`src/rtl/plate_ctrl.sv`:
```
// Paddle ("plate") controller: a bounded horizontal bar with auto-repeat movement
// and a timed length boost. Outputs decode directly from the registered pos/len.
module plate_ctrl #(
    parameter int ROW_W       = 16,
    parameter int PLATE_LEN   = 4,
    parameter int GROW_EXTRA  = 2,
    parameter int INIT_POS    = 6,
    parameter int REPEAT_DLY  = 4,
    parameter int REPEAT_RATE = 2,
    parameter int BOOST_TICKS = 8
) (
    input  logic                         clock,
    input  logic                         reset,
    input  logic [3:0]                   control,
    input  logic                         tick,
    input  logic                         grow,
    output logic [ROW_W-1:0]             data_out,
    output logic [$clog2(ROW_W)-1:0]     pos,
    output logic [$clog2(ROW_W+1)-1:0]   len,
    output logic                         at_right,
    output logic                         at_left,
    output logic                         boost_active,
    output logic [1:0]                   fsm_state
);
    localparam int PW        = $clog2(ROW_W);
    localparam int LW        = $clog2(ROW_W + 1);
    localparam int BOOST_LEN = PLATE_LEN + GROW_EXTRA;
    localparam int CNT_MAX   = (REPEAT_DLY > REPEAT_RATE) ? REPEAT_DLY : REPEAT_RATE;
    localparam int CW        = $clog2(CNT_MAX + 1);
    localparam int TW        = $clog2(BOOST_TICKS + 1);

    // Handshake: none. control/grow are level/pulse inputs; control is only
    // consumed on cycles where tick=1, grow is consumed on every cycle.

    typedef enum logic [1:0] {IDLE = 2'd0, DELAY = 2'd1, REPEAT = 2'd2} state_t;

    state_t          state_r, state_n;
    logic [CW-1:0]   cnt_r, cnt_n;
    logic [3:0]      cmd_r, cmd_n;
    logic [TW-1:0]   timer_r, timer_n;
    logic [PW-1:0]   pos_n;
    logic [LW-1:0]   len_n;
    logic            is_move;
    logic            do_move;
    int              p;
    int              lim;
    int              step;

    always_ff @(posedge clock) begin
        if (reset) begin
            state_r <= IDLE;
            cnt_r   <= '0;
            cmd_r   <= '0;
            timer_r <= '0;
            pos     <= PW'(INIT_POS);
            len     <= LW'(PLATE_LEN);
        end else begin
            state_r <= state_n;
            cnt_r   <= cnt_n;
            cmd_r   <= cmd_n;
            timer_r <= timer_n;
            pos     <= pos_n;
            len     <= len_n;
        end
    end

    always_comb begin
        state_n = state_r;
        cnt_n   = cnt_r;
        cmd_n   = cmd_r;
        timer_n = timer_r;
        len_n   = len;
        do_move = 1'b0;
        is_move = (control == 4'b0001) || (control == 4'b0011) ||
                  (control == 4'b0100) || (control == 4'b0110);
        p       = int'(pos);
        lim     = 0;
        step    = control[1] ? 2 : 1;

        if (tick) begin
            if (!is_move) begin
                state_n = IDLE;
                cnt_n   = '0;
            end else if (state_r == IDLE || control != cmd_r) begin
                do_move = 1'b1;
                cmd_n   = control;
                state_n = DELAY;
                cnt_n   = '0;
            end else if (state_r == DELAY) begin
                if (cnt_r == CW'(REPEAT_DLY - 1)) begin
                    do_move = 1'b1;
                    state_n = REPEAT;
                    cnt_n   = '0;
                end else begin
                    cnt_n = cnt_r + 1'b1;
                end
            end else begin
                if (cnt_r == CW'(REPEAT_RATE - 1)) begin
                    do_move = 1'b1;
                    cnt_n   = '0;
                end else begin
                    cnt_n = cnt_r + 1'b1;
                end
            end
        end

        // Grow takes priority over expiry and is applied before any move.
        if (grow) begin
            len_n   = LW'(BOOST_LEN);
            timer_n = TW'(BOOST_TICKS);
            if (p > ROW_W - BOOST_LEN) p = ROW_W - BOOST_LEN;
        end else if (tick && timer_r != '0) begin
            timer_n = timer_r - 1'b1;
            if (timer_r == TW'(1)) len_n = LW'(PLATE_LEN);
        end

        lim = ROW_W - int'(len_n);
        if (do_move) begin
            if (control[2]) begin
                if (p + step <= lim)  p = p + step;
                else if (p + 1 <= lim) p = p + 1;
            end else begin
                if (p >= step)  p = p - step;
                else if (p >= 1) p = p - 1;
            end
        end
        pos_n = PW'(p);
    end

    logic [ROW_W:0] ones;
    always_comb begin
        ones         = ((ROW_W+1)'(1) << len) - (ROW_W+1)'(1);
        data_out     = ones[ROW_W-1:0] << pos;
        at_right     = (pos == '0);
        at_left      = (LW'(pos) == LW'(ROW_W) - len);
        boost_active = (len == LW'(BOOST_LEN));
        fsm_state    = state_r;
    end
endmodule

```
`config.mk`:
```
export PLATFORM = ihp-sg13g2
export DESIGN_NAME = plate_ctrl
export DESIGN_NICKNAME = d
export VERILOG_FILES = /design/src/rtl/plate_ctrl.sv
export SDC_FILE = /design/constraint.sdc
export NUM_CORES = 1
export LEC_CHECK = 0
export ABC_AREA = 1
export BUFFER_PORTS_ARGS = -buffer_cell sg13g2_buf_1
export CORE_MARGIN = 18
export CORE_UTILIZATION = 59
export DETAILED_ROUTE_END_ITERATION = 8
export GPL_TIMING_DRIVEN = 1
export PLACE_DENSITY = 0.82
export SETUP_SLACK_MARGIN = 0.02
export SLEW_MARGIN = 20
export SYNTH_ARGS = -nofsm -noshare
export SYNTH_HDL_FRONTEND = slang
export SYNTH_SLANG_ARGS = --single-unit
```
`constraint.sdc`:
```
create_clock -name clock -period 2.3 [get_ports clock]
set_input_delay 0.575 -clock clock [delete_from_list [all_inputs] [get_ports clock]]
set_output_delay 0.575 -clock clock [all_outputs]
set_load 0.005 [all_outputs]
```
==> impl_metrics.env, run 1 <==
export IMPL_drive_gt1_share_pct=7.22
export IMPL_vias_per_cell=5.87
export IMPL_synth_seq_cells=22
export IMPL_grt_pass1_wl_mm=14.3
export IMPL_numPortBuffers=37
export IMPL_dieArea_sq_mm=0.0144
export IMPL_cts_tree="done"
export IMPL_cts_sinks=22
export IMPL_yosys_warnings=1
export IMPL_drtPass1Iterations=4
export IMPL_r2r_start="pos[1]"
export IMPL_routedWlPerCell_um=19.1
export IMPL_synth_ff_type="dfrbpq_1"
export IMPL_cts_made_buffers=5
export IMPL_clock_latency_ns=0.19
export IMPL_vias=2681
export IMPL_pin_count=38
export IMPL_grt_remaining_overflow=0
export IMPL_antenna_found_initial=0
export IMPL_tap_cells=0
export IMPL_cap_viol_max_count=0
export IMPL_ant_nets=0
export IMPL_setup_viol=0
export IMPL_core_sq_mm=0.00663
export IMPL_crit_fanout=6
export IMPL_hold_buffers=0
export IMPL_path_class="register to output pin"
export IMPL_start_kind="register"
export IMPL_critPathArrivalTime_ns=1.51
export IMPL_rsz0062_at_grt="false"
export IMPL_n_fill_cell=384
export IMPL_tns_ns=0
export IMPL_layout_nets=465
export IMPL_hpwl_mm=7.17
export IMPL_die_h_um=120
export IMPL_end_kind="output pin"
export IMPL_h_tree_depth=2
export IMPL_r2r_end="pos[2]"
export IMPL_ys_seq_area_share_pct=25.9
export IMPL_powerDensity_mw_per_mm2=197
export IMPL_status="finished, final reports clean"
export IMPL_total_power_uw=924
export IMPL_synth_top_area_share_pct=25.9
export IMPL_max_slew_margin_pct=91.8
export IMPL_min_path_type="register to register"
export IMPL_clockBufferDepth=2
export IMPL_hold_viol_final=0
export IMPL_synth_avg_cell_area_sq_um=10.8
export IMPL_die_x_um=120
export IMPL_root_buffer="buf_4"
export IMPL_drt_iter0_drc=211
export IMPL_critPathRequiredTime_ns=1.73
export IMPL_syn_inst=386
export IMPL_drv_fanout=0
export IMPL_hold_ws_ns=0.299
export IMPL_fin_worst_skew_ns=0.00374
export IMPL_rows=21
export IMPL_ir_worst_vdd_v=0.00218
export IMPL_n_antenna_cell=0
export IMPL_reg2reg_depth=17
export IMPL_path_clk_slew_ns=0.04
export IMPL_p_leak_nw=132
export IMPL_final_max_slew_viol_count=0
export IMPL_initial_core_util_pct=62.8
export IMPL_tightestPinTransition_ns=0.207
export IMPL_crit_end="data_out[14]"
export IMPL_grt_pass1_vias=2575
export IMPL_regToRegSetupSlack_ns=0.50
export IMPL_max_freq_mhz=480
export IMPL_grt_max_degree=9
export IMPL_worstSetupStartpoint="len[0]"
export IMPL_synthToLayoutAreaGrowth_pct=13.0
export IMPL_fin_crit_sh_pct=90.5
export IMPL_synth_area_leaders="dfrbpq_1 26%, nand2_1 13%, nor2_1 11%"
export IMPL_netlist_area_sq_mm=0.00416
export IMPL_grt_usage_pct=8.55
export IMPL_yosysUniqueCellTypes=30
export IMPL_yosysTopAreaCell="dfrbpq_1"
export IMPL_gp_congestion=0.467
export IMPL_period_minus_slack_ns=2.08
export IMPL_routed_wl_mm=8.71
export IMPL_drc=0
[metal layers]
layer / vias up / wire (um) / track usage [%]
Metal1: 1395 / - / -
Metal2: 1184 / 4570 / 22.4
Metal3: 102 / 3610 / 12.9
Metal4: 0 / 537 / 0.0663
Metal5: - / 0 / 0
[metrics by stage]
stage	instances	utilization [%]	instance area [sq um]	setup WS (ns)
after floorplan	407	-	4310	0.503
after global placement	447	69.1	4580	0.150
after detailed placement	447	69.1	4580	0.120
after CTS	454	70.3	4660	0.117
after global routing	457	70.9	4700	0.0394
final	457	70.9	4700	0.218
[layout by cell type, fill, tap and decap left out, types with 3 or more instances in the layout]
cell type  instances
nor2_1            61
xnor2_1           11
a21oi_1           41
o21ai_1           32
a221oi_1           4
dfrbpq_1          20
inv_2              6
nor2b_2            3
nand2_2            7
inv_1             43
nor2b_1            5
buf_4              5
nand2_1           76
buf_1             52
nand3_1           17
tiehi             22
nor2_2             7
nor3_1             9
nand4_1            4
nand2b_1           8
a22oi_1            8
[sequential cells by signal, summed over array words and instances, names as in the netlist]
register	cells
len	5
cmd_r	4
pos	4
timer_r	4
cnt_r	3
fsm_state	2
[critical path, stage by stage (launching register included)]
cell	delay, ns
dfrbpq_1	0.25
buf_1	0.15
xor2_1	0.11
and2_1	0.11
a21oi_1	0.07
inv_1	0.05
o21ai_1	0.13
a21oi_1	0.09
inv_1	0.06
a22oi_1	0.06
o21ai_1	0.13
buf_1	0.11
[logic make-up after synthesis]
group	synth area share (%)
compound gates	20.0
xor+xnor	4.19
buf+inv	8.55
flops	25.9
mux	0.436
other cells	0.174
simple gates	40.7
[Yosys cell counts (3+ instances only)]
cell and number:
o21ai_1 32, xnor2_1 11, inv_1 41, nor2b_1 5, nand3_1 17, nand2_1 76
a21oi_1 41, nand2_2 7, nor3_1 10, nand4_1 4, nor2_2 6, a221oi_1 4
nand2b_1 8, dfrbpq_1 22, nor2b_2 3, inv_2 6, nor2_1 62, buf_1 7
a22oi_1 8
[power by group]
part           internal [mW]  switching (mW)
registers              0.524         0.00956
clock network         0.0828          0.0870
logic                 0.0824           0.138
[how the worst min path moves through the flow]
stage	startpoint	to	slack [ns]	depth (start not counted)
after floorplan	cmd_r[0]	cmd_r[0]	0.27	2
after global placement	cmd_r[3]	cmd_r[3]	0.29	1
after detailed placement	cmd_r[3]	cmd_r[3]	0.29	1
after CTS	cmd_r[3]	cmd_r[3]	0.30	1
after global routing	cmd_r[3]	cmd_r[3]	0.32	1
final	cmd_r[3]	cmd_r[3]	0.30	1
[timing repair]
action | in CTS | in global routing
setup buffers | 0 | 3
resized for setup | 0 | 4
endpoints found under the setup margin | 0 | 2
[cell type report]
class                           instances  area (sq um)  share of cell area (%)
Multi-Input combinational cell        307          2730                    58.1
Tie cell                               22           160                    3.40
Timing Repair Buffer                   52           377                    8.03
Inverter                               47           267                    5.68
Sequential cell                        22          1080                    23.0
Clock inverter                          2          10.9                   0.232
Clock buffer                            5          72.6                    1.54
(Power assumes the default switching activity.)
==> run 2, diff against run 1 <==
--- a/config.mk
+++ b/config.mk
@@ -7,8 +7,9 @@
 export LEC_CHECK = 0
 export ABC_AREA = 1
 export BUFFER_PORTS_ARGS = -buffer_cell sg13g2_buf_1
-export CORE_MARGIN = 18
+export CORE_MARGIN = 20
 export CORE_UTILIZATION = 59
+export CTS_CLUSTER_DIAMETER = 60
 export DETAILED_ROUTE_END_ITERATION = 8
 export GPL_TIMING_DRIVEN = 1
 export PLACE_DENSITY = 0.82
==> run 2 against run 1 <==
Net effect:
- core utilization down 0.22 points
- combinational power about the same
- die area up 6.8%
- via count down 2.5%
- clock-buffer cell count unchanged
- non-clock buffer count down 2
- first-iteration DRC count down 44%
- register-to-register slack about the same
- sequential power about the same
- critical path depth up 2
- power up 0.17%
- routed wire length up 0.38%
- critical endpoint unchanged
- highest routed layer unchanged
==> impl_metrics.env, run 2 (synthesis gave the netlist of run 1 again) <==
export IMPL_path_clk_slew_ns=0.05
export IMPL_crit_family="compound AO/OA/AOI/OAI gates"
export IMPL_fin_worst_skew_ns=0.00436
export IMPL_fin_crit_sh_pct=91.6
export IMPL_start_kind="register"
export IMPL_crit_end="data_out[14]"
export IMPL_hpwl_mm=7.23
export IMPL_hold_viol_final=0
export IMPL_vias_per_cell=5.75
export IMPL_ant_nets=0
export IMPL_period_minus_slack_ns=2.11
export IMPL_cap_viol_max_count=0
export IMPL_powerDensity_mw_per_mm2=198
export IMPL_antenna_found_initial=0
export IMPL_routed_wl_mm=8.74
export IMPL_cts_sinks=22
export IMPL_clock_latency_ns=0.19
export IMPL_regToRegSetupSlack_ns=0.49
export IMPL_worstSetupStartpoint="len[0]"
export IMPL_clockBufferDepth=2
export IMPL_tns_ns=0
export IMPL_pin_count=38
export IMPL_grt_pass1_vias=2514
export IMPL_dp_cells=448
export IMPL_n_antenna_cell=0
export IMPL_drc=0
export IMPL_crit_chain="nor3_2 > inv_1 > nand2_1 > nand2_1 > inv_1 > a21oi_1 > inv_1 > o21ai_1 > a21oi_1 > inv_1 > a22oi_1 > o21ai_1 > buf_1"
export IMPL_tap_cells=0
export IMPL_top_register="len"
export IMPL_drv_fanout=0
export IMPL_crit_slowest_cell="dfrbpq_1"
export IMPL_drtPass1Iterations=4
export IMPL_dieArea_sq_mm=0.0154
export IMPL_synthToLayoutAreaGrowth_pct=12.6
export IMPL_grt_max_degree=9
export IMPL_max_freq_mhz=475
export IMPL_hold_ws_ns=0.300
export IMPL_max_slew_margin_pct=91.0
export IMPL_h_tree_depth=2
export IMPL_path_buf_inv=5
export IMPL_initial_core_util_pct=62.8
export IMPL_largest_reg_flops=5
export IMPL_min_delay_start="cmd_r[3]"
export IMPL_ir_worst_vdd_v=0.00318
export IMPL_cts_made_buffers=5
export IMPL_vias=2615
export IMPL_grt_remaining_overflow=0
export IMPL_die_x_um=124
export IMPL_reg2reg_depth=15
export IMPL_cts_tree="done"
export IMPL_r2r_start="pos[1]"
export IMPL_tightestPinTransition_ns=0.225
export IMPL_root_buffer="buf_4"
export IMPL_crit_fanout=6
export IMPL_final_max_slew_viol_count=0
export IMPL_cpMostUsedCell="inv_1"
export IMPL_gp_congestion=0.492
export IMPL_total_power_uw=926
export IMPL_critPathRequiredTime_ns=1.73
export IMPL_die_h_um=124
export IMPL_layout_nets=463
export IMPL_slowest_delay_ns=0.25
export IMPL_p_leak_nw=133
export IMPL_routedWlPerCell_um=19.2
export IMPL_grt_pass1_wl_mm=14.3
export IMPL_grt_usage_pct=7.79
export IMPL_drive_gt1_share_pct=7.25
export IMPL_setup_viol=0
export IMPL_drt_iter0_drc=119
export IMPL_numPortBuffers=37
export IMPL_instances_no_fill=455
export IMPL_end_kind="output pin"
export IMPL_layout_common_cells="76 x nand2_1, 61 x nor2_1, 50 x buf_1, 43 x inv_1, 41 x a21oi_1"
export IMPL_critPathArrivalTime_ns=1.53
export IMPL_core_sq_mm=0.00663
export IMPL_status="finished, final reports clean"
export IMPL_final_common_cell="nand2_1"
export IMPL_min_path_type="register to register"
export IMPL_critical_path_depth=13
export IMPL_r2r_end="pos[1]"
export IMPL_path_class="register to output pin"
export IMPL_rows=21
export IMPL_rsz0062_at_grt="false"
==> run 2: cell types whose count changed in the layout (fill, tap and decap cells not counted) <==
cell / delta
buf_1: -2
==> run 2: repair_timing <==
| action | CTS | global route |
|---|---|---|
| gates resized for setup | 0 | 4 |
| setup buffers | 0 | 0 |
| hold endpoints to repair | 0 | 0 |
| setup endpoints to repair | 0 | 1 |
| hold buffers | 0 | 0 |
==> run 2: worst reg2reg max path: cells and delay by family, from the launching register on <==
family | cells | stage delay [ns]
AO/OA/AOI/OAI | 2 | 0.25
XOR/XNOR | 1 | 0.16
flip-flops | 1 | 0.26
AND/OR/NAND/NOR | 12 | 1.02
==> run 2: power by group <==
part	internal (mW)	switching (mW)
Clock	0.0828	0.0896
Combinational	0.0821	0.138
Sequential	0.524	0.00940
Total	0.689	0.237
==> run 2: worst min-delay path by stage <==
stage	to	slack, ns	cells past startpoint
after detailed placement	cmd_r[3]	0.29	1
after global placement	cmd_r[3]	0.29	1
after floorplan	cmd_r[0]	0.27	2
final	cmd_r[3]	0.30	1
after CTS	cmd_r[3]	0.30	1
after global routing	cmd_r[3]	0.31	1
==> run 2: final cells by class <==
cell class | instances | area (sq um)
multi-input cells | 307 | 2730
clock buffers | 5 | 72.6
repair buffers | 50 | 363
fillers | 384 | 1950
clock inverters | 2 | 10.9
inverters | 47 | 267
tie cells | 22 | 160
flip-flops and latches | 22 | 1080
==> run 2: metrics by stage <==
stage	worst slack, ns	utilization (%)	area (sq um)
2_1_floorplan	0.503	-	4310
3_3_place_gp	0.173	69.2	4590
3_5_place_dp	0.141	69.2	4590
4_1_cts	0.122	70.4	4670
5_1_grt	0.0667	70.7	4680
6_report	0.193	70.7	4680
==> run 2: per-layer routing <==
layer | vias up | wire, um | global-route usage [%]
Metal1 | 1396 | - | -
Metal2 | 1149 | 4690 | 20.5
Metal3 | 70 | 3710 | 11.7
Metal4 | 0 | 338 | 0.0907
Metal5 | - | 0 | 0
==> run 3, diff against run 2 <==
--- a/config.mk
+++ b/config.mk
@@ -13,7 +13,7 @@
 export DETAILED_ROUTE_END_ITERATION = 8
 export GPL_TIMING_DRIVEN = 1
 export PLACE_DENSITY = 0.82
-export SETUP_SLACK_MARGIN = 0.02
+export SETUP_SLACK_MARGIN = 0.4
 export SLEW_MARGIN = 20
 export SYNTH_ARGS = -nofsm -noshare
 export SYNTH_HDL_FRONTEND = slang
==> run 3 against run 2 <==
Net effect:
- core utilization grew 12 points
- non-clock buffer count grew 70
- design area grew 17%
- combinational power grew 22%
- critical path type unchanged
- critical endpoint unchanged
- largest power group unchanged
==> impl_metrics.env, run 3 (synthesis gave the netlist of run 1 again) <==
export IMPL_pre_cts_slack_ns=0.141
export IMPL_grt_pass1_wl_mm=16.0
export IMPL_pin_count=38
export IMPL_max_freq_mhz=501
export IMPL_cts_sinks=22
export IMPL_instances_no_fill=525
export IMPL_routed_wl_mm=10.8
export IMPL_initial_core_util_pct=62.8
export IMPL_period_minus_slack_ns=2.00
export IMPL_dp_cells=448
export IMPL_final_common_cell="buf_1"
export IMPL_rows=21
export IMPL_h_tree_depth=2
export IMPL_path_clk_slew_ns=0.05
export IMPL_vias_per_cell=5.91
export IMPL_final_max_slew_viol_count=0
export IMPL_critPathArrivalTime_ns=1.42
export IMPL_p_leak_nw=106
export IMPL_start_kind="register"
export IMPL_powerDensity_mw_per_mm2=177
export IMPL_drtPass1Iterations=5
export IMPL_utilization_pct=82.9
export IMPL_fin_area_sq_mm=0.00549
export IMPL_ir_worst_vdd_v=0.00214
export IMPL_setup_viol=0
export IMPL_tap_cells=0
export IMPL_layout_common_cells="103 x buf_1, 60 x nand2_1, 56 x nor2_1, 34 x inv_1, 32 x o21ai_1"
export IMPL_fin_worst_skew_ns=0.00462
export IMPL_status="finished, final reports clean"
export IMPL_grt_usage_pct=8.74
export IMPL_critPathRequiredTime_ns=1.73
export IMPL_drv_fanout=0
export IMPL_path_class="register to output pin"
export IMPL_top_register="len"
export IMPL_vias=3102
export IMPL_min_path_type="register to register"
export IMPL_grt_max_degree=9
export IMPL_tns_ns=0
export IMPL_layout_setup_ws_ns=0.303
export IMPL_numPortBuffers=37
export IMPL_n_antenna_cell=0
export IMPL_hold_buffers=0
export IMPL_crit_fanout=5
export IMPL_clock_latency_ns=0.19
export IMPL_drc=0
export IMPL_cap_viol_max_count=0
export IMPL_synthToLayoutAreaGrowth_pct=32.1
export IMPL_rsz0062_at_grt="true"
export IMPL_total_power_uw=975
export IMPL_drive_gt1_share_pct=18.3
export IMPL_place_area_sq_mm=0.00459
export IMPL_cts_made_buffers=5
export IMPL_max_slew_margin_pct=91.3
export IMPL_hold_viol_final=0
export IMPL_fin_crit_sh_pct=86.8
export IMPL_grt_remaining_overflow=0
export IMPL_antenna_found_initial=0
export IMPL_end_kind="output pin"
export IMPL_layout_nets=533
export IMPL_grt_pass1_vias=2757
export IMPL_gp_congestion=0.492
export IMPL_drt_iter0_drc=225
export IMPL_core_sq_mm=0.00663
export IMPL_hpwl_mm=7.23
export IMPL_die_h_um=124
export IMPL_dieArea_sq_mm=0.0154
export IMPL_clockBufferDepth=2
export IMPL_tightestPinTransition_ns=0.218
export IMPL_largest_reg_flops=5
export IMPL_cts_tree="done"
export IMPL_hold_ws_ns=0.301
export IMPL_routedWlPerCell_um=20.5
export IMPL_root_buffer="buf_4"
export IMPL_ant_nets=0
export IMPL_die_x_um=124
-- run 3: changes by cell type in the layout (fill, tap and decap cells not counted), moves of 11 or more --
cell	before	now
buf_1	50	103
a21oi_2	0	11
buf_2	0	14
nand2_1	76	60
nand2_2	7	23
a21oi_1	41	30
-- run 3: metal layers --
| layer | GRT usage, % | vias to the layer above | wire (um) |
|---|---|---|---|
| Metal5 | 0 | - | 7 |
| Metal3 | 12.4 | 178 | 4190 |
| Metal4 | 0.544 | 4 | 1000 |
| Metal1 | - | 1538 | - |
| Metal2 | 23.5 | 1382 | 5550 |
-- run 3: report_power, final --
part / internal [mW] / switching (mW)
sequential: 0.524 / 0.00938
combinational: 0.108 / 0.161
clock: 0.0828 / 0.0895
total: 0.715 / 0.260
-- run 3: final timing paths --
path	slack [ns]	cells after the start	startpoint	to
max	0.30	10	len[1]	data_out[14]
min	0.30	1	cmd_r[3]	cmd_r[3]
max reg2reg	0.46	15	pos[1]	pos[1]
min reg2reg	0.30	1	cmd_r[3]	cmd_r[3]
-- run 3: repair_timing --
action	in CTS	in global routing
gates resized for setup	34	41
pin swaps	12	28
endpoints found under the setup margin	18	15
setup buffers	44	26
-- run 3: layout make-up --
class / count / area, sq um
multi-input combinational: 307 / 2880
inverter: 47 / 294
sequential: 22 / 1090
timing repair buffer: 120 / 989
clock buffer: 5 / 72.6
clock inverter: 2 / 10.9
tie: 22 / 160
fill: 288 / 1140
-- run 3: worst max-delay path: stages, from the launching register on --
cell      delay, ns
dfrbpq_2       0.22
buf_2          0.11
inv_2          0.05
nand4_1        0.20
nand3_1        0.14
o21ai_1        0.10
a21oi_1        0.10
inv_1          0.05
a22oi_1        0.09
o21ai_1        0.09
buf_1          0.09
